**src/rtl/fb_arbiter.sv**
```systemverilog
// rtl/fb_arbiter.sv - single-port framebuffer RAM arbiter for video scanout and host access
//
// Purpose: shares one synchronous-read single-port RAM between a stall-free
// video scanout fetch port and a host write/read port. Fixed priority is
// video, then host write, then host read. Each read's owner is carried in a
// one-bit tag, so returned data reaches only the requester that issued it.
// Optional feature macro: FB_ARB_WFIFO_EN. When it is defined, host writes are
// queued in a WF_DEPTH-entry FIFO that drains whenever video is idle.
// Without it, a host write goes straight to the RAM in the cycle it is accepted.
//
// Ports:
//   clk, rst                      single clock, synchronous active-high reset
//   vid_req, vid_addr             scanout fetch request (one word per cycle)
//   vid_data, vid_data_valid      scanout read return
//   wr_valid/wr_ready/wr_addr/wr_data   host write handshake
//   rd_valid/rd_ready/rd_addr     host read handshake
//   rd_data, rd_data_valid        host read return
//   mem_en, mem_we, mem_addr, mem_wdata, mem_rdata   single-port RAM side

module fb_arbiter #(
  parameter int AW       = 16,
  parameter int DW       = 8,
  parameter int WF_DEPTH = 4
) (
  input  logic          clk,
  input  logic          rst,
  input  logic          vid_req,
  input  logic [AW-1:0] vid_addr,
  output logic [DW-1:0] vid_data,
  output logic          vid_data_valid,
  input  logic          wr_valid,
  output logic          wr_ready,
  input  logic [AW-1:0] wr_addr,
  input  logic [DW-1:0] wr_data,
  input  logic          rd_valid,
  output logic          rd_ready,
  input  logic [AW-1:0] rd_addr,
  output logic [DW-1:0] rd_data,
  output logic          rd_data_valid,
  output logic          mem_en,
  output logic          mem_we,
  output logic [AW-1:0] mem_addr,
  output logic [DW-1:0] mem_wdata,
  input  logic [DW-1:0] mem_rdata
);

  // Grant encoding; state_q holds the previous cycle's grant.
  localparam logic [1:0] S_IDLE = 2'd0;
  localparam logic [1:0] S_VID  = 2'd1;
  localparam logic [1:0] S_HWR  = 2'd2;
  localparam logic [1:0] S_HRD  = 2'd3;

  logic [1:0]    state_q, state_d;
  logic          rd_tag_q, rd_tag_d;   // 1: in-flight read belongs to host, 0: video
  logic [AW-1:0] mem_addr_q;
  logic [DW-1:0] mem_wdata_q;
  logic [DW-1:0] vid_hold_q, rd_hold_q;
  logic          rd_pend;

  // Write candidate for this cycle, already qualified by reset and video priority.
  logic          wr_go;
  logic [AW-1:0] wr_go_addr;
  logic [DW-1:0] wr_go_data;

`ifdef FB_ARB_WFIFO_EN
  localparam int            PW       = $clog2(WF_DEPTH);
  localparam logic [PW:0]   FULL_CNT = (PW+1)'(WF_DEPTH);

  logic [AW-1:0] fifo_addr_q [WF_DEPTH];
  logic [DW-1:0] fifo_data_q [WF_DEPTH];
  logic [PW-1:0] wptr_q, rptr_q;
  logic [PW:0]   cnt_q;
  logic          fifo_full, fifo_empty, push;

  assign fifo_full  = (cnt_q == FULL_CNT);
  assign fifo_empty = (cnt_q == '0);
  assign push       = wr_valid && !fifo_full;
  assign wr_ready   = !fifo_full;
  assign wr_go      = !rst && !vid_req && !fifo_empty;
  assign wr_go_addr = fifo_addr_q[rptr_q];
  assign wr_go_data = fifo_data_q[rptr_q];
  // With an empty FIFO wr_ready is high, so a presented write is a winning write;
  // holding the read back keeps it behind every write accepted so far.
  assign rd_ready   = !vid_req && fifo_empty && !wr_valid;

  always_ff @(posedge clk) begin
    if (push) begin
      fifo_addr_q[wptr_q] <= wr_addr;
      fifo_data_q[wptr_q] <= wr_data;
    end
  end

  always_ff @(posedge clk) begin
    if (rst) begin
      wptr_q <= '0;
      rptr_q <= '0;
      cnt_q  <= '0;
    end else begin
      if (push)  wptr_q <= wptr_q + PW'(1);
      if (wr_go) rptr_q <= rptr_q + PW'(1);
      case ({push, wr_go})
        2'b10:   cnt_q <= cnt_q + (PW+1)'(1);
        2'b01:   cnt_q <= cnt_q - (PW+1)'(1);
        default: cnt_q <= cnt_q;
      endcase
    end
  end
`else
  assign wr_ready   = !vid_req;
  assign wr_go      = !rst && !vid_req && wr_valid;
  assign wr_go_addr = wr_addr;
  assign wr_go_data = wr_data;
  assign rd_ready   = !vid_req && !wr_valid;

  // The queue depth only matters when the FIFO is built; this empty block
  // marks the unsupported small-depth range.
  if (WF_DEPTH < 2) begin : g_wf_depth_unsupported
  end
`endif

  always_comb begin
    state_d = S_IDLE;
    if (!rst) begin
      if (vid_req)                    state_d = S_VID;
      else if (wr_go)                 state_d = S_HWR;
      else if (rd_valid && rd_ready)  state_d = S_HRD;
    end
  end

  // Address and write data hold their last values when nothing is granted.
  always_comb begin
    mem_en    = (state_d != S_IDLE);
    mem_we    = (state_d == S_HWR);
    mem_wdata = mem_wdata_q;
    case (state_d)
      S_VID:   mem_addr = vid_addr;
      S_HWR: begin
        mem_addr  = wr_go_addr;
        mem_wdata = wr_go_data;
      end
      S_HRD:   mem_addr = rd_addr;
      default: mem_addr = mem_addr_q;
    endcase
  end

  always_comb begin
    rd_tag_d = rd_tag_q;
    if (state_d == S_HRD)      rd_tag_d = 1'b1;
    else if (state_d == S_VID) rd_tag_d = 1'b0;
  end

  // RAM data is valid the cycle after a read grant; the tag picks the owner.
  assign rd_pend        = (state_q == S_VID) || (state_q == S_HRD);
  assign vid_data_valid = rd_pend && !rd_tag_q;
  assign rd_data_valid  = rd_pend && rd_tag_q;
  assign vid_data       = vid_data_valid ? mem_rdata : vid_hold_q;
  assign rd_data        = rd_data_valid  ? mem_rdata : rd_hold_q;

  always_ff @(posedge clk) begin
    if (rst) begin
      state_q     <= S_IDLE;
      rd_tag_q    <= 1'b0;
      mem_addr_q  <= '0;
      mem_wdata_q <= '0;
      vid_hold_q  <= '0;
      rd_hold_q   <= '0;
    end else begin
      state_q     <= state_d;
      rd_tag_q    <= rd_tag_d;
      mem_addr_q  <= mem_addr;
      mem_wdata_q <= mem_wdata;
      if (vid_data_valid) vid_hold_q <= mem_rdata;
      if (rd_data_valid)  rd_hold_q  <= mem_rdata;
    end
  end

endmodule

```
**config.mk**
```make
export PLATFORM = asap7
export DESIGN_NAME = fb_arbiter
export DESIGN_NICKNAME = d
export VERILOG_FILES = /design/src/rtl/fb_arbiter.sv
export SDC_FILE = /design/constraint.sdc
export NUM_CORES = 1
export LEC_CHECK = 0
export BUFFER_PORTS_ARGS = -buffer_cell BUFx4_ASAP7_75t_R
export CELL_PAD_IN_SITES_DETAIL_PLACEMENT = 1
export CELL_PAD_IN_SITES_GLOBAL_PLACEMENT = 2
export CORE_MARGIN = 1
export CORE_UTILIZATION = 29
export CORNER = BC
export CTS_CLUSTER_DIAMETER = 25
export DETAILED_ROUTE_END_ITERATION = 12
export MAX_ROUTING_LAYER = M5
export PLACE_DENSITY = 0.86
export SYNTH_ARGS = -nofsm -noshare
export SYNTH_HDL_FRONTEND = slang
export SYNTH_SLANG_ARGS = --single-unit
```
**constraint.sdc**
```tcl
# times in ps, capacitances in fF
create_clock -name clk -period 200 [get_ports clk]
set_input_delay 20 -clock clk [delete_from_list [all_inputs] [get_ports clk]]
set_output_delay 20 -clock clk [all_outputs]
set_load 3 [all_outputs]
```
**asap7_excerpts/config.mk**
```make
# From asap7/config.mk (excerpt)
# A value set with ?= is a default, which the design's own settings replace.
export DONT_USE_CELLS          = *x1p*_ASAP7* *xp*_ASAP7*
export DONT_USE_CELLS          += SDF* ICG*
export IO_PLACER_H             ?= M4
export IO_PLACER_V             ?= M5
export MIN_ROUTING_LAYER       ?= M2
export MIN_CLK_ROUTING_LAYER   ?= M4
export MAX_ROUTING_LAYER       ?= M7
```
**asap7_excerpts/tech.lef**
```lef
# From asap7/lef/asap7_tech_1x_201209.lef (excerpt)
LAYER M1
  TYPE ROUTING ;
  DIRECTION VERTICAL ;
  PITCH 0.036 ;
  WIDTH 0.018 ;
END M1
LAYER M2
  TYPE ROUTING ;
  DIRECTION HORIZONTAL ;
  WIDTH 0.018 ;
  PITCH 0.045 0.036 ;
END M2
LAYER M3
  TYPE ROUTING ;
  DIRECTION VERTICAL ;
  PITCH 0.036 ;
  WIDTH 0.018 ;
END M3
LAYER M4
  TYPE ROUTING ;
  DIRECTION HORIZONTAL ;
  PITCH 0.048 ;
  WIDTH 0.024 ;
END M4
LAYER M5
  TYPE ROUTING ;
  DIRECTION VERTICAL ;
  PITCH 0.048 ;
  WIDTH 0.024 ;
END M5
LAYER M6
  TYPE ROUTING ;
  DIRECTION HORIZONTAL ;
  PITCH 0.064 ;
  WIDTH 0.032 ;
END M6
LAYER M7
  TYPE ROUTING ;
  DIRECTION VERTICAL ;
  PITCH 0.064 ;
  WIDTH 0.032 ;
  TYPE ROUTING ;
  DIRECTION VERTICAL ;
END M7
# From asap7/lef/asap7sc7p5t_28_R_1x_220121a.lef (excerpt)
SITE asap7sc7p5t
  CLASS CORE ;
  SIZE 0.054 BY 0.270 ;
END asap7sc7p5t
```
**asap7_excerpts/setRC.tcl**
```tcl
# From asap7/setRC.tcl (excerpt)
# Resistance in kohm and capacitance in fF, per um of wire. Final timing uses extracted values instead.
set_layer_rc -layer M2 -resistance 4.62311E-02 -capacitance 1.84542E-01
set_layer_rc -layer M3 -resistance 3.63251E-02 -capacitance 1.53955E-01
set_layer_rc -layer M4 -resistance 2.03083E-02 -capacitance 1.89434E-01
set_layer_rc -layer M5 -resistance 1.93005E-02 -capacitance 1.71593E-01
set_layer_rc -layer M6 -resistance 1.18619E-02 -capacitance 1.76146E-01
set_layer_rc -layer M7 -resistance 1.25311E-02 -capacitance 1.47030E-01
set_wire_rc -signal -resistance 3.23151E-02 -capacitance 1.73323E-01
set_wire_rc -clock -resistance 5.13971E-02 -capacitance 1.44549E-01
```
**asap7_excerpts/cells.lib**
```liberty
/* An excerpt, not the whole library; the values are those that the flow read. Cells: for some kinds
   of gate, the type with the most total area after synthesis (run 1). It also covers part of the
   worst setup path after layout (run 1). Some of that path's arcs have their delay table, in full.
   Further tables are examples, with their first few index points only. All files have the units and
   conditions of the first. Other cells, attributes and tables are omitted. */
/* asap7/lib/NLDM/asap7sc7p5t_AO_RVT_FF_nldm_211120.lib.gz */
library (asap7sc7p5t_AO_RVT_FF_nldm_211120) {
  delay_model : table_lookup;
  capacitive_load_unit (1,ff);
  leakage_power_unit : "1pW";
  time_unit : "1ps";
  voltage_unit : "1V";
  nom_temperature : 0;
  nom_voltage : 0.77;
  operating_conditions (PVT_0P77V_0C) {
    process : 1;
    temperature : 0;
    voltage : 0.77;
  }
  cell (AO222x2_ASAP7_75t_R) {
    area : 0.17496;
    leakage_power () {
      value : 140.366;
    }
    pin (Y) {
      direction : output;
      function : "(A1 * A2) + (B1 * B2) + (C1 * C2)";
      max_capacitance : 92.16;
    }
    pin (A1) {
      direction : input;
      capacitance : 0.612009;
      rise_capacitance : 0.604263;
      fall_capacitance : 0.612009;
    }
    pin (A2) {
      direction : input;
      capacitance : 0.577875;
      rise_capacitance : 0.577875;
      fall_capacitance : 0.577731;
    }
    pin (B1) {
      direction : input;
      capacitance : 0.608173;
      rise_capacitance : 0.601094;
      fall_capacitance : 0.608173;
    }
    pin (B2) {
      direction : input;
      capacitance : 0.561761;
      rise_capacitance : 0.561761;
      fall_capacitance : 0.56087;
    }
    pin (C1) {
      direction : input;
      capacitance : 0.652363;
      rise_capacitance : 0.652363;
      fall_capacitance : 0.652259;
    }
    pin (C2) {
      direction : input;
      capacitance : 0.609353;
      rise_capacitance : 0.609353;
      fall_capacitance : 0.602179;
    }
  }
}
/* asap7/lib/NLDM/asap7sc7p5t_INVBUF_RVT_FF_nldm_220122.lib.gz */
library (asap7sc7p5t_INVBUF_RVT_FF_nldm_211120) {
  lu_table_template (delay_template_7x7_x1) {
    variable_1 : input_net_transition;
    variable_2 : total_output_net_capacitance;
  }
  cell (BUFx6f_ASAP7_75t_R) {
    area : 0.1458;
    pin (Y) {
      direction : output;
      function : "A";
      max_capacitance : 184.32;
      timing () {
        related_pin : "A";
        timing_sense : positive_unate;
        timing_type : combinational;
        cell_rise (delay_template_7x7_x1) {
          index_1 ("5, 10, 20, 40, 80, 160, 320");
          index_2 ("2.88, 5.76, 11.52, 23.04, 46.08, 92.16, 184.32");
          values ( \
            "11.1796, 12.8783, 15.8158, 21.211, 31.6714, 52.4367, 93.878", \
            "12.7552, 14.4453, 17.3573, 22.7503, 33.1754, 54.0266, 95.4381", \
            "15.2904, 17.0001, 19.9247, 25.3504, 35.7968, 56.5456, 97.9057", \
            "18.7636, 20.5212, 23.5191, 28.9429, 39.4394, 60.216, 101.649", \
            "23.2679, 25.1298, 28.2278, 33.6601, 44.03, 64.9119, 106.453", \
            "28.7549, 30.8306, 34.1025, 39.6278, 50.11, 70.8639, 112.367", \
            "34.8474, 37.2272, 40.9109, 46.8083, 57.3144, 77.7961, 119.399" \
          );
        }
      }
    }
    pin (A) {
      direction : input;
      capacitance : 1.33316;
      rise_capacitance : 1.33316;
      fall_capacitance : 1.32962;
    }
  }
}
/* asap7/lib/NLDM/asap7sc7p5t_OA_RVT_FF_nldm_211120.lib.gz */
library (asap7sc7p5t_OA_RVT_FF_nldm_211120) {
  cell (OA21x2_ASAP7_75t_R) {
    area : 0.10206;
    leakage_power () {
      value : 118.393;
    }
    pin (Y) {
      direction : output;
      function : "(A1 * B) + (A2 * B)";
      max_capacitance : 92.16;
    }
    pin (A1) {
      direction : input;
      capacitance : 0.618357;
      rise_capacitance : 0.61012;
      fall_capacitance : 0.618357;
    }
    pin (A2) {
      direction : input;
      capacitance : 0.64849;
      rise_capacitance : 0.64849;
      fall_capacitance : 0.648421;
    }
    pin (B) {
      direction : input;
      capacitance : 0.636321;
      rise_capacitance : 0.636321;
      fall_capacitance : 0.629252;
    }
  }
}
/* asap7/lib/NLDM/asap7sc7p5t_SIMPLE_RVT_FF_nldm_211120.lib.gz */
library (asap7sc7p5t_SIMPLE_RVT_FF_nldm_250407) {
  lu_table_template (delay_template_7x7) {
    variable_1 : input_net_transition;
    variable_2 : total_output_net_capacitance;
  }
  cell (NOR2x1_ASAP7_75t_R) {
    area : 0.08748;
    cell_leakage_power : 45.8729;
    leakage_power () {
      value : 45.8729;
    }
    pin (Y) {
      direction : output;
      function : "(!A * !B)";
      max_capacitance : 46.08;
      timing () {
        related_pin : "A";
        timing_sense : negative_unate;
        timing_type : combinational;
        cell_rise (delay_template_7x7) {
          index_1 ("5, 10, 20, 40, 80, 160, 320");
          index_2 ("0.72, 1.44, 2.88, 5.76, 11.52, 23.04, 46.08");
          values ( \
            "6.86443, 8.7756, 12.5136, 19.903, 34.6269, 64.0376, 122.84", \
            "8.09743, 10.0696, 13.8263, 21.2394, 35.9857, 65.4102, 124.214", \
            "9.68593, 12.0373, 16.2116, 23.694, 38.4751, 67.9067, 126.715", \
            "11.8207, 14.7139, 19.708, 28.227, 43.2802, 72.8003, 131.671", \
            "14.3046, 18.1744, 24.5239, 34.8944, 52.2046, 82.3969, 141.324", \
            "17.0951, 22.3245, 30.7872, 44.084, 65.2124, 100.05, 160.623", \
            "20.6172, 27.5904, 38.7637, 56.2782, 83.3718, 126.063, 195.986" \
          );
        }
      }
    }
    pin (A) {
      direction : input;
      capacitance : 1.08944;
      rise_capacitance : 1.05275;
      fall_capacitance : 1.08944;
    }
    pin (B) {
      direction : input;
      capacitance : 1.10419;
      rise_capacitance : 1.10419;
      fall_capacitance : 1.10223;
    }
  }
  cell (OR2x2_ASAP7_75t_R) {
    area : 0.08748;
    cell_leakage_power : 106.799;
    leakage_power () {
      value : 106.799;
    }
    pin (Y) {
      direction : output;
      function : "(A) + (B)";
      max_capacitance : 92.16;
    }
    pin (A) {
      direction : input;
      capacitance : 0.574119;
      rise_capacitance : 0.561511;
      fall_capacitance : 0.574119;
    }
    pin (B) {
      direction : input;
      capacitance : 0.572042;
      rise_capacitance : 0.572042;
      fall_capacitance : 0.571471;
    }
  }
}
/* asap7/lib/NLDM/asap7sc7p5t_SEQ_RVT_FF_nldm_220123.lib */
library (asap7sc7p5t_SEQ_RVT_FF_nldm_220123) {
  power_lut_template (passive_power_template_7x1) {
    variable_1 : input_transition_time;
  }
  cell (DFFHQNx1_ASAP7_75t_R) {
    area : 0.2916;
    leakage_power () {
      value : 150.698;
    }
    pin (QN) {
      direction : output;
      function : "IQN";
      max_capacitance : 46.08;
    }
    pin (CLK) {
      direction : input;
      capacitance : 0.52201;
      rise_capacitance : 0.517449;
      fall_capacitance : 0.52201;
      internal_power () {
        when : "(!D * !QN)";
        fall_power (passive_power_template_7x1) {
          index_1 ("5, 10, 20");
          values ( \
            "0.729938, 0.724046, 0.718802" \
          );
        }
      }
    }
    pin (D) {
      direction : input;
      capacitance : 0.62135;
      rise_capacitance : 0.62135;
      fall_capacitance : 0.619256;
    }
    ff (IQN,IQNN) {
      clocked_on : "CLK";
      next_state : "!D";
    }
  }
}
```
Yosys cells after proc, flatten, opt, wreduce, memory -nomap -nowiden:

Cells that the tools add are included.

* flip-flop bits (word level): 43
* input bits: 69
* output and inout port bits: 46
* logic and storage cells: 34

* equal/unequal tests: 5
* mux-type cells: 10
* reductions and logical operators: 13

Operators by type and width (count)
* $pmux W16 S3: 1
* $mux W8: 3
* $mux W2: 4
* $eq A2 B2 Y1 const B: 3
* $logic_and A1 B1 Y1: 6
* $eq A2 B1 Y1 const B: 2
* $logic_not A1 Y1: 4
* $reduce_bool A2 Y1: 2
* $mux W1: 2
* $logic_or A1 B1 Y1: 1

Depth between registers and ports, before layout:

Gate-level depths: netlist (run 1).

* depth after elaboration: 10
* depth in mapped cells: 6
* gate-level depth less buffers: 5

Worst setup path before layout (run 1):

Ideal clock, no wire load.

* path kind: register -> output
* from: register state_q[0]
* to: output vid_data[0]
* arrival time: 140.6 ps
* required time: 180.0 ps
* setup slack: 39.4 ps
* stages on the path, launching flop included: 6
* path buffers: 1
* cells stage by stage: DFFHQNx1 > INVx1 > AND2x2 > BUFx2 > NOR2x1 > OR2x2

* cells in the longest elaborated chain, start to end: 4
* elaborated cells on any way between the ends: 5
* classes of those cells: 2 x eq/ne; 1 x mux; 2 x reduce/logical

Ends and longest elaborated chain
* start: declaration: RTL line 53 `logic [1:0] state_q, state_d;`
* start signal: assignment: RTL line 168 `state_q <= state_d;`
* $eq A2 B1 Y1 / $eq A2 B2 Y1 (equally long branches): RTL line 153 `assign rd_pend = (state_q == S_VID) || (state_q == S_HRD);`
* $logic_or A1 B1 Y1 *: RTL line 153
* $logic_and A1 B1 Y1 *: RTL line 154 `assign vid_data_valid = rd_pend && !rd_tag_q;`
* via vid_data_valid: RTL line 30 `output logic vid_data_valid,`
* $mux W8 *
* end: declaration: RTL line 29 `output logic [DW-1:0] vid_data,`

The timed path passes the listed nets; every way through them passes the cells marked *.

Worst setup path in the final report (run 1):

* from: register rd_tag_q
* to: output rd_data[0]

* cells in the longest elaborated chain, start to end: 2

Ends and longest elaborated chain
* start: declaration: RTL line 54 `logic rd_tag_q, rd_tag_d;`
* start signal: assignment: RTL line 169 `rd_tag_q <= rd_tag_d;`
* $logic_and A1 B1 Y1: RTL line 155 `assign rd_data_valid = rd_pend && rd_tag_q;`
* $mux W8
* end: declaration: RTL line 38 `output logic [DW-1:0] rd_data,`

No other way between the ends.

The excerpt's cells in the synthesized netlist (run 1):

Instances and area
* DFFHQNx1: count 42, area of all instances 12.247 µm²
* OA21x2: count 41, area of all instances 4.184 µm²
* NOR2x1: count 26, area of all instances 2.274 µm²
* OR2x2: count 23, area of all instances 2.012 µm²
* AO222x2: count 9, area of all instances 1.575 µm²
* BUFx6f: count 5, area of all instances 0.729 µm²
* other types (17): count 124, area of all instances 11.081 µm²
* all cells: count 270, area of all instances 34.103 µm²

Slew, load and delay along the final worst setup path (run 1):

Loads are pin plus wire capacitance. Wire resistance can move a delay away from a plain table lookup.

* path kind: register -> output
* launch clock arrival: 41.1 ps

Arcs
* DFFHQNx1: timing arc CLK to QN, edges rise to fall, wire delay to the input 0.0 ps, slew at the input 18.1 ps, load capacitance 3.91 fF, arc delay 48.4 ps, output arrival 89.5 ps
* NOR2x1: timing arc A to Y, edges fall to rise, wire delay to the input 0.1 ps, slew at the input 30.6 ps, load capacitance 1.48 fF, arc delay 13.5 ps, output arrival 103.2 ps
* BUFx6f: timing arc A to Y, edges rise to rise, wire delay to the input 0.1 ps, slew at the input 15.3 ps, load capacitance 15.87 fF, arc delay 19.7 ps, output arrival 123.0 ps
* NOR2x1: timing arc B to Y, edges rise to fall, wire delay to the input 1.5 ps, slew at the input 21.5 ps, load capacitance 0.70 fF, arc delay 8.9 ps, output arrival 133.4 ps
* AO21x1: timing arc B to Y, edges fall to fall, wire delay to the input 0.1 ps, slew at the input 9.7 ps, load capacitance 1.69 fF, arc delay 18.8 ps, output arrival 152.3 ps
* BUFx4: timing arc A to Y, edges fall to fall, wire delay to the input 0.2 ps, slew at the input 12.1 ps, load capacitance 3.18 fF, arc delay 21.4 ps, output arrival 173.8 ps

* arrival time: 174.1 ps
* required time: 180.0 ps
* setup slack: 5.9 ps

==> impl_results.md, run 1 <==
- Area of the multi-input gates: 19.3 um^2
- Fill cell count: 750
- PnR worst setup slack: 5.89 ps
- Root buf cell: BUFx4
- Status: completed
- DIE AREA: 165 um^2
- Slew Limit Fails: 0
- Max Clock Freq: 5.15 GHz
- Placed inst area: 47.0 um^2
- # port buffers: 114
- Worst skew pair latency: 41 ps
- Endpoints failing setup: 0
- Detailed Route WL: 891 um
- ANT cells: 0
- CP Class: reg -> out
- Req. time, crit path: 180 ps
- Residual DRC: 0
- Register Area: 12.2 um^2
- Max incr delay on CP: 48 ps
- Worst hold start: wr_data[7]
- Critical path cell sequence: NOR2x1 -> BUFx6f -> NOR2x1 -> AO21x1 -> BUFx4
- Sink Count: 42
- RePlAce Congestion: 0.560
- Setup TNS: 0 ps
- Layout Skew: 1.64 ps
- Worst min-delay path class: in -> reg
- Pwr/cell area: 16900 nW/um^2
- Final Cycle Share: 97.1%
- Total core area: 114 um^2
- Setup WS pre-CTS: 14.6 ps
- Slew @ Worst Pin: 52.1 ps
- Die height: 12.8 um
- Pleak: 32.6 nW
- Fin nets: 450
- Htree depth: 2
- Total GRT Usage: 8.61%
- Via density: 6.27
- Ratio of cells with drive above 1 in the final layout: 59.3%
- # IOs: 115
- Cell count after synthesis: 270
- Rows: 39
- Via count: 2878
- Max_slew headroom: 83.7%
- Overflow after GRT: 0
- Clock buffers created by TritonCTS: 5
- Routed Antenna Nets: 0
- CP Launch Type: flop
- Synth Net Count: 339
- DR WL M4: 86 um
- Most used cell, CP: NOR2x1
- Wire per inst: 1.94 um
- Area delta synth->final: 41.2%
- First-pass GRT wire length: 1.42 mm
- Initial core utilization: 30.0%
- Cell variety after synth: 23
- CP Data Arrival Time: 174 ps
- Worst R2R Start: rd_tag_q
- Sequential cell area fraction in the yosys report: 35.9%
- Count of state elements after synthesis: 42
- Design Power: 811 uW
- Setup crit start: rd_tag_q
- Area of the mapped netlist: 34.1 um^2
- Pre-Repair DR Iteration Count: 4
- Vias in the first global route: 3009
- Fin crit period: 194 ps
- Maximum VDD drop: 5.00 mV
- Routed length on M2: 358 um
- Post-DP HPWL: 711 um
- Iter 0 DRT Violations: 35
- Final Hold Fails: 0
- Max_cap viols: 0
- M3 wire len: 389 um
- TritonCTS clock tree: done
- Worst path slowest cell: DFFHQNx1
- Die X: 12.8 um
- Ys Warns: 1
- Final instance area: 48.1 um^2
- Setup Buffers After CTS: 0
- Pin count of the biggest net entering global routing: 28
- RSZ-0062 raised after global routing: true
- Avg Cell Area, Syn: 0.126 um^2
- CP max FO: 17
- Critical Path Sink Type: primary output
- Maximum root-to-sink buffer count: 2
- CTS clk-pin slew, worst paths: 18 ps
-- path summary, 6_finish.rpt --
| kind | depth (start not counted) | to | slack, ps |
|---|---|---|---|
| max reg2reg | 5 | rd_hold_q[7] | 64 |
| min reg2reg | 2 | mem_addr_q[4] | 49 |
| min | 3 | mem_wdata_q[7] | 9 |
| max | 5 | rd_data[0] | 6 |
-- where the power goes --
group	internal, mW	switching, mW	total, mW	leakage, nW
Sequential	0.334	0.00618	0.340	6.85
Combinational	0.140	0.103	0.242	24.9
Clock	0.127	0.102	0.229	0.837
Total	0.600	0.211	0.811	32.6
-- final cells by class --
class	count	area share [%]
Multi-Input combinational cell	193	40.1
Timing Repair Buffer	123	26.0
Sequential cell	42	25.4
Tap cell	78	4.72
Clock buffer	7	2.03
Inverter	16	1.67
-- cells in the mapped netlist --
master     n  share of area (%)
INVx6      1               0.34
OR3x1      1               0.26
AO21x1    17                4.4
BUFx6f     5                2.1
NAND2x2    1               0.43
OR2x2     23                5.9
AND4x1     9                2.7
AO32x1     9                3.1
INVx2      2               0.34
AO222x2    9                4.6
NOR2x2     1               0.43
OA21x2    41                 12
AND2x2    17                4.4
BUFx4f     1               0.34
AND3x1    17                4.4
NAND2x1   14                3.6
BUFx3      1               0.26
OAI22x1    7                3.0
BUFx2     12                2.6
INVx1     13                1.7
AND2x4     1               0.43
NOR2x1    26                6.7
DFFHQNx1  42                 36
-- flip-flops by register name (all words and copies together) (netlist names) --
name         cells
mem_addr_q      16
mem_wdata_q      8
rd_hold_q        8
rd_tag_q         1
state_q          1
vid_hold_q       8
-- worst max-delay path, delay by kind of cell (launching register included) --
family	cells	cell delay [ps]
AOI/OAI and AO/OA	1	19
buffers and inverters	2	41
DFF	1	48
and+or+nand+nor	2	22
-- placed cells by master, fill, tap and decap left out, types with 4 or more instances in the layout --
| master | n |
|---|---|
| AO32x1 | 9 |
| AO222x2 | 9 |
| AND2x2 | 16 |
| AND3x1 | 17 |
| AND4x1 | 9 |
| OR2x2 | 23 |
| DFFHQNx1 | 42 |
| BUFx3 | 8 |
| BUFx4 | 115 |
| BUFx4f | 4 |
| AO21x1 | 17 |
| INVx1 | 13 |
| NOR2x1 | 26 |
| OAI22x1 | 7 |
| OA21x2 | 41 |
| NAND2x1 | 14 |
-- kinds of logic (layout without fill, tap and decap cells) --
| family | after synthesis | count (layout) | share of synthesized area (%) |
|---|---|---|---|
| flip-flops | 42 | 42 | 35.9 |
| AO/OA/AOI/OAI | 83 | 83 | 27.3 |
| buffers and inverters | 35 | 146 | 7.65 |
| AND/OR/NAND/NOR | 110 | 110 | 29.1 |
-- timing repair --
action                                  in CTS  in global routing
resized for setup                            0                  8
hold buffers                                 0                  0
endpoints found under the setup margin       0                 16
-- per-layer routing --
layer	up-vias	track usage (%)	part of all wire, %
M3	173	12.3	44
M5	0	2.54	6.5
M6	0	-	0
M4	63	3.21	9.7
M2	1476	14.4	40
M7	-	-	0
M1	1166	-	-
-- through the flow --
step,util (%),cells,hold slack [ps]
after floorplan,-,270,36.0
after global placement,41.3,452,48.4
after detailed placement,41.3,452,48.8
after CTS,42.2,459,7.51
after global routing,42.3,459,6.40
final,42.3,459,8.56
Note: power is estimated with default switching activity, not from simulation.
==> run 2, diff against run 1 <==
--- a/config.mk
+++ b/config.mk
@@ -15,6 +15,7 @@
 export DETAILED_ROUTE_END_ITERATION = 12
 export MAX_ROUTING_LAYER = M5
 export PLACE_DENSITY = 0.86
+export REMOVE_ABC_BUFFERS = 1
 export SYNTH_ARGS = -nofsm -noshare
 export SYNTH_HDL_FRONTEND = slang
 export SYNTH_SLANG_ARGS = --single-unit
==> run 2 against run 1 <==
  * Combinational power about the same
  * Final cell count rose by 0.87%
  * Die area stayed put
  * Sequential share of layout area fell by 0.18 points
  * Sequential power is essentially flat
  * Clock power is 5% lower
  * Total power shrank 1.2%
  * Non-clock buffer count grew 3
  * Largest cell class unchanged
==> impl_results.md, run 2 (same netlist as run 1, synthesis figures left out) <==
- Routed Antenna Nets: 0 (unchanged)
- CP Class: reg -> out (unchanged)
- Post-DP HPWL: 714 um (was 711 um)
- M3 wire len: 386 um (was 389 um)
- Max Clock Freq: 5.10 GHz (was 5.15 GHz)
- Ratio of cells with drive above 1 in the final layout: 59.7% (was 59.3%)
- Sink Count: 42 (unchanged)
- Register bank with the most flops: mem_addr_q (unchanged)
- Fill cell count: 766 (was 750)
- Pwr/cell area: 16500 nW/um^2 (was 16900 nW/um^2)
- Total core area: 114 um^2 (unchanged)
- Status: completed (unchanged)
- Critical path cell sequence: NOR2x1 -> BUFx3 -> NOR2x1 -> AO21x1 -> BUFx4f (was NOR2x1 -> BUFx6f -> NOR2x1 -> AO21x1 -> BUFx4)
- Via count: 2966 (was 2878)
- Overflow after GRT: 0 (unchanged)
- Design Power: 802 uW (was 811 uW)
- Maximum VDD drop: 7.42 mV (was 5.00 mV)
- Pleak: 33.1 nW (was 32.6 nW)
- Setup TNS: 0 ps (unchanged)
- Area of the multi-input gates: 19.3 um^2 (unchanged)
- Detailed Route WL: 935 um (was 891 um)
- Routed length on M2: 377 um (was 358 um)
- # IOs: 115 (unchanged)
- Iter 0 DRT Violations: 48 (was 35)
- Pre-Repair DR Iteration Count: 3 (was 4)
- Placed inst area: 47.0 um^2 (about the same)
- Max incr delay on CP: 48 ps (about the same)
- Crit-path leading delay family: flip-flops (unchanged)
- Clock buffers created by TritonCTS: 5 (unchanged)
- Number of flip-flops in the largest register: 16 (unchanged)
- Pin count of the biggest net entering global routing: 51 (was 28)
- Worst min-delay path class: in -> reg (unchanged)
- RSZ-0062 raised after global routing: true (unchanged)
- Final Cycle Share: 98.1% (was 97.1%)
- Residual DRC: 0 (unchanged)
- # port buffers: 114 (unchanged)
- Rows: 39 (unchanged)
- Wire per inst: 2.02 um (was 1.94 um)
- ANT cells: 0 (unchanged)
- Hold_ws: 8.24 ps (was 8.56 ps)
- CP max FO: 4 (was 17)
- DR WL M4: 129 um (was 86 um)
- Most frequent cells in the layout: 111 x BUFx4, 42 x DFFHQNx1, 41 x OA21x2 (was 115 x BUFx4, 42 x DFFHQNx1, 41 x OA21x2)
- Commonest non-fill, non-tap cell in the layout: BUFx4 (unchanged)
- CP Launch Type: flop (unchanged)
- Root buf cell: BUFx4 (unchanged)
- Endpoints failing setup: 0 (unchanged)
- Via density: 6.41 (was 6.27)
- Slew Limit Fails: 0 (unchanged)
- Final Hold Fails: 0 (unchanged)
- First-pass GRT wire length: 1.42 mm (about the same)
- Layout Skew: 1.65 ps (was 1.64 ps)
- Die X: 12.8 um (unchanged)
- CP Data Arrival Time: 176 ps (was 174 ps)
- Fin crit period: 196 ps (was 194 ps)
- Die height: 12.8 um (unchanged)
- RePlAce Congestion: 0.596 (was 0.560)
- Most used cell, CP: NOR2x1 (unchanged)
- Critical path buffer and inverter count: 2 (unchanged)
- Total GRT Usage: 8.75% (was 8.61%)
- Maximum root-to-sink buffer count: 2 (unchanged)
- TritonCTS clock tree: done (unchanged)
- Req. time, crit path: 180 ps (about the same)
- DIE AREA: 165 um^2 (unchanged)
- Vias in the first global route: 2964 (was 3009)
- Fin nets: 453 (was 450)
- Worst path slowest cell: DFFHQNx1 (unchanged)
- Final instance area: 48.5 um^2 (was 48.1 um^2)
- Area delta synth->final: 42.2% (was 41.2%)
- Initial core utilization: 30.0% (unchanged)
- Register Area: 12.2 um^2 (unchanged)
- Slew @ Worst Pin: 58.7 ps (was 52.1 ps)
- Max_cap viols: 0 (unchanged)
- Htree depth: 2 (unchanged)
- Critical Path Sink Type: primary output (unchanged)
- Worst skew pair latency: 42 ps (was 41 ps)
- Max_slew headroom: 81.7% (was 83.7%)
- CTS clk-pin slew, worst paths: 18 ps (about the same)
## run 2: final cells by class
type,count,area share (%)
inverter,16,1.65
clock buffer,8,1.92
timing repair buffer,126,26.6
multi-input combinational,193,39.8
tap,78,4.69
sequential,42,25.3
## run 2: tightest hold or removal path, delay by kind of cell
family,cells,cell delay (ps)
compound gates,1,16
buf+inv,1,15
simple gates,1,12
## run 2: final timing paths
| check | from | to | slack [ps] | depth (start not counted) |
|---|---|---|---|---|
| min reg2reg | mem_addr_q[4] | mem_addr_q[4] | 49 | 2 |
| max | rd_tag_q | rd_data[4] | 4 | 5 |
| min | wr_data[2] | mem_wdata_q[2] | 8 | 3 |
| max reg2reg | rd_tag_q | rd_hold_q[4] | 63 | 5 |
## run 2: timing repair
| action | 4_1_cts | 5_1_grt |
|---|---|---|
| endpoints found under the setup margin | 8 | 16 |
| pin swaps | 0 | 1 |
| setup buffers | 1 | 1 |
| gates cloned | 0 | 2 |
| gates resized for setup | 1 | 13 |
| hold buffers | 0 | 0 |
## run 2: routing by layer
metal	vias to the layer above	part of all wire [%]	global-route usage [%]
M7	-	0	-
M6	0	0	-
M5	0	4.5	2.17
M4	58	14	4.69
M3	196	41	11.4
M2	1539	40	15.1
M1	1173	-	-
## run 2: power by group
| group | switching [mW] | internal (mW) |
|---|---|---|
| Sequential | 0.00613 | 0.333 |
| Clock | 0.106 | 0.112 |
| Combinational | 0.104 | 0.141 |
## run 2: per-stage QoR
step,cells,util [%],setup WS (ps)
after detailed placement,451,41.3,15.0
after global routing,463,42.6,-3.74
after CTS,460,42.2,0.467
after floorplan,251,-,15.3
final,463,42.6,3.82
after global placement,451,41.3,15.3
==> run 3, diff against run 2 <==
--- a/config.mk
+++ b/config.mk
@@ -13,8 +13,9 @@
 export CORNER = BC
 export CTS_CLUSTER_DIAMETER = 25
 export DETAILED_ROUTE_END_ITERATION = 12
+export HOLD_SLACK_MARGIN = 12.0
 export MAX_ROUTING_LAYER = M5
-export PLACE_DENSITY = 0.86
+export PLACE_DENSITY = 0.77
 export REMOVE_ABC_BUFFERS = 1
 export SYNTH_ARGS = -nofsm -noshare
 export SYNTH_HDL_FRONTEND = slang
==> run 3 against run 2 <==
  * Worst hold slack gained 4.4 ps
  * Largest power group unchanged
  * Critical path depth is the same
  * Sequential share of layout area shrank 1.7 points
  * Final cell count grew 9.3%
  * Cell area grew 7.0%
  * Clock-buffer cell count shrank 1
==> impl_results.md, run 3 (same netlist as run 1, synthesis figures left out) <==
- Status: completed (unchanged)
- Req. time, crit path: 180 ps (about the same)
- Register bank with the most flops: mem_addr_q (unchanged)
- Fin crit period: 198 ps (was 196 ps)
- Routed length on M2: 384 um (was 377 um)
- Via density: 6.11 (was 6.41)
- Post-DP HPWL: 704 um (was 714 um)
- Slew @ Worst Pin: 55.4 ps (was 58.7 ps)
- Max layer used: M5 (unchanged)
- CP Launch Type: flop (unchanged)
- Vias in the first global route: 3222 (was 2964)
- Routed Antenna Nets: 0 (unchanged)
- Final Cycle Share: 99.0% (was 98.1%)
- Most frequent cells in the layout: 118 x BUFx4, 42 x BUFx2, 42 x DFFHQNx1 (was 111 x BUFx4, 42 x DFFHQNx1, 41 x OA21x2)
- Internal power: 618 uW (was 586 uW)
- Switch Pwr: 219 uW (was 216 uW)
- Worst min-delay path class: in -> reg (unchanged)
- Wire per inst: 1.89 um (was 2.02 um)
- Worst R2R Start: rd_tag_q (unchanged)
- DIE AREA: 165 um^2 (unchanged)
- Setup crit start: rd_tag_q (unchanged)
- Final instance area: 51.9 um^2 (was 48.5 um^2)
- Cells on worst reg2reg path: 5 (unchanged)
- Clock buffers created by TritonCTS: 5 (unchanged)
- Total core area: 114 um^2 (unchanged)
- Critical Path Sink Type: primary output (unchanged)
- CP max FO: 6 (was 4)
- Area of the multi-input gates: 19.4 um^2 (was 19.3 um^2)
- ANT cells: 0 (unchanged)
- RePlAce Congestion: 0.568 (was 0.596)
- # port buffers: 114 (unchanged)
- # IOs: 115 (unchanged)
- DR WL M4: 97 um (was 129 um)
- Setup TNS: 0 ps (unchanged)
- Residual DRC: 0 (unchanged)
- CP Data Arrival Time: 178 ps (was 176 ps)
- Slew Limit Fails: 0 (unchanged)
- Max Clock Freq: 5.05 GHz (was 5.10 GHz)
- Pre-Repair DR Iteration Count: 4 (was 3)
- Switching share of power: 26.2% (was 26.9%)
- Ratio of cells with drive above 1 in the final layout: 64.0% (was 59.7%)
- Fill cell count: 787 (was 766)
- Initial core utilization: 30.0% (unchanged)
- Logic pwr share: 31.8% (was 30.5%)
- Detailed Route WL: 954 um (was 935 um)
- Critical Path Sink: vid_data[6] (was rd_data[4])
- M3 wire len: 420 um (was 386 um)
- Fin nets: 497 (was 453)
- Htree depth: 2 (unchanged)
- Number of flip-flops in the largest register: 16 (unchanged)
- Commonest non-fill, non-tap cell in the layout: BUFx4 (unchanged)
- Max_slew headroom: 82.7% (was 81.7%)
- Die X: 12.8 um (unchanged)
- First-pass GRT wire length: 1.51 mm (was 1.42 mm)
- Register Area: 12.2 um^2 (unchanged)
- Sequential Power Share: 40.6% (was 42.4%)
- Via count: 3092 (was 2966)
- Pwr/cell area: 16100 nW/um^2 (was 16500 nW/um^2)
- Maximum root-to-sink buffer count: 2 (unchanged)
- Max_cap viols: 0 (unchanged)
- Maximum VDD drop: 5.72 mV (was 7.42 mV)
- CTS clk-pin slew, worst paths: 19 ps (was 18 ps)
- Hold_ws: 12.7 ps (was 8.24 ps)
- CP Class: reg -> out (unchanged)
- Layout Skew: 1.70 ps (was 1.65 ps)
- Overflow after GRT: 0 (unchanged)
- Sink Count: 42 (unchanged)
- Endpoints failing setup: 0 (unchanged)
- Final core utilization: 45.6% (was 42.6%)
- Die height: 12.8 um (unchanged)
- Critical R2R Capture: vid_hold_q[0] (was rd_hold_q[4])
- TritonCTS clock tree: done (unchanged)
- Clock power frac: 27.6% (was 27.2%)
- Final Hold Fails: 0 (unchanged)
- Worst skew pair latency: 42 ps (about the same)
- Root buf cell: BUFx4 (unchanged)
- R2r setup slk: 64 ps (was 63 ps)
- RSZ-0062 raised after global routing: true (unchanged)
- Area delta synth->final: 52.2% (was 42.2%)
- Placed inst area: 47.1 um^2 (was 47.0 um^2)
- Pin count of the biggest net entering global routing: 51 (unchanged)
- Pleak: 35.3 nW (was 33.1 nW)
- Iter 0 DRT Violations: 55 (was 48)
- Total GRT Usage: 9.14% (was 8.75%)
- Rows: 39 (unchanged)
[run 3: cell types whose count changed in the layout (fill, tap and decap cells not counted)]
cell | previous run | this run
BUFx6f | 2 | 5
NOR2x2 | 1 | 2
BUFx12 | 1 | 2
NOR2x1 | 26 | 25
BUFx4 | 111 | 118
AND2x2 | 16 | 17
BUFx3 | 10 | 8
BUFx2 | 1 | 42
BUFx4f | 9 | 1
[run 3: repair_timing]
item                                   4_1_cts  5_1_grt
endpoints found under the hold margin       41        1
setup endpoints to repair                   13       13
setup buffers                                0        5
resized for setup                            1        3
hold buffers                                41        1
pin swaps                                    0        1
gates cloned                                 0        1
[run 3: power groups by stage]
| stage | combinational, mW | clock (mW) | sequential (mW) |
|---|---|---|---|
| 2_1_floorplan | 0.124 | 0 | 0.351 |
| 3_3_place_gp | 0.245 | 0 | 0.351 |
| 3_5_place_dp | 0.245 | 0 | 0.351 |
| 4_1_cts | 0.265 | 0.238 | 0.339 |
| 5_1_grt | 0.278 | 0.245 | 0.340 |
| 6_report | 0.266 | 0.231 | 0.340 |
[run 3: worst min path at each step]
stage              startpoint        endpoint  slack (ps)  cells after the start
2_1_floorplan         vid_req      state_q[0]          26                      1
3_3_place_gp   mem_addr_q[14]  mem_addr_q[14]          49                      2
3_5_place_dp    mem_addr_q[8]   mem_addr_q[8]          49                      2
4_1_cts           vid_addr[2]   mem_addr_q[2]          12                      3
5_1_grt                   rst  mem_addr_q[12]          12                      3
6_report                  rst   mem_addr_q[8]          13                      3
[run 3: through the flow]
step	total power [mW]	setup WS (ps)	cells
4_1_cts	0.842	-6.34	499
3_5_place_dp	0.596	17.1	451
6_report	0.837	1.99	506
2_1_floorplan	0.476	15.3	251
5_1_grt	0.863	-4.57	506
3_3_place_gp	0.596	17.9	451
[run 3: layout make-up]
type / instances / area share [%]
timing repair buffer: 169 / 31.1
multi-input combinational: 194 / 37.5
inverter: 16 / 1.55
tap: 78 / 4.38
sequential: 42 / 23.6
clock buffer: 7 / 1.88
[run 3: critical path: stages (launching register included)]
cell and delay, ps:
DFFHQNx1 49, BUFx6f 18, AND2x2 20, NOR2x1 11, OR2x2 17, BUFx4 20
[run 3: routing by layer]
layer,vias up,GRT usage (%)
M1,1261,-
M2,1598,15.2
M3,169,13.4
M4,64,3.46
M5,0,2.40
M6,0,-
M7,-,-
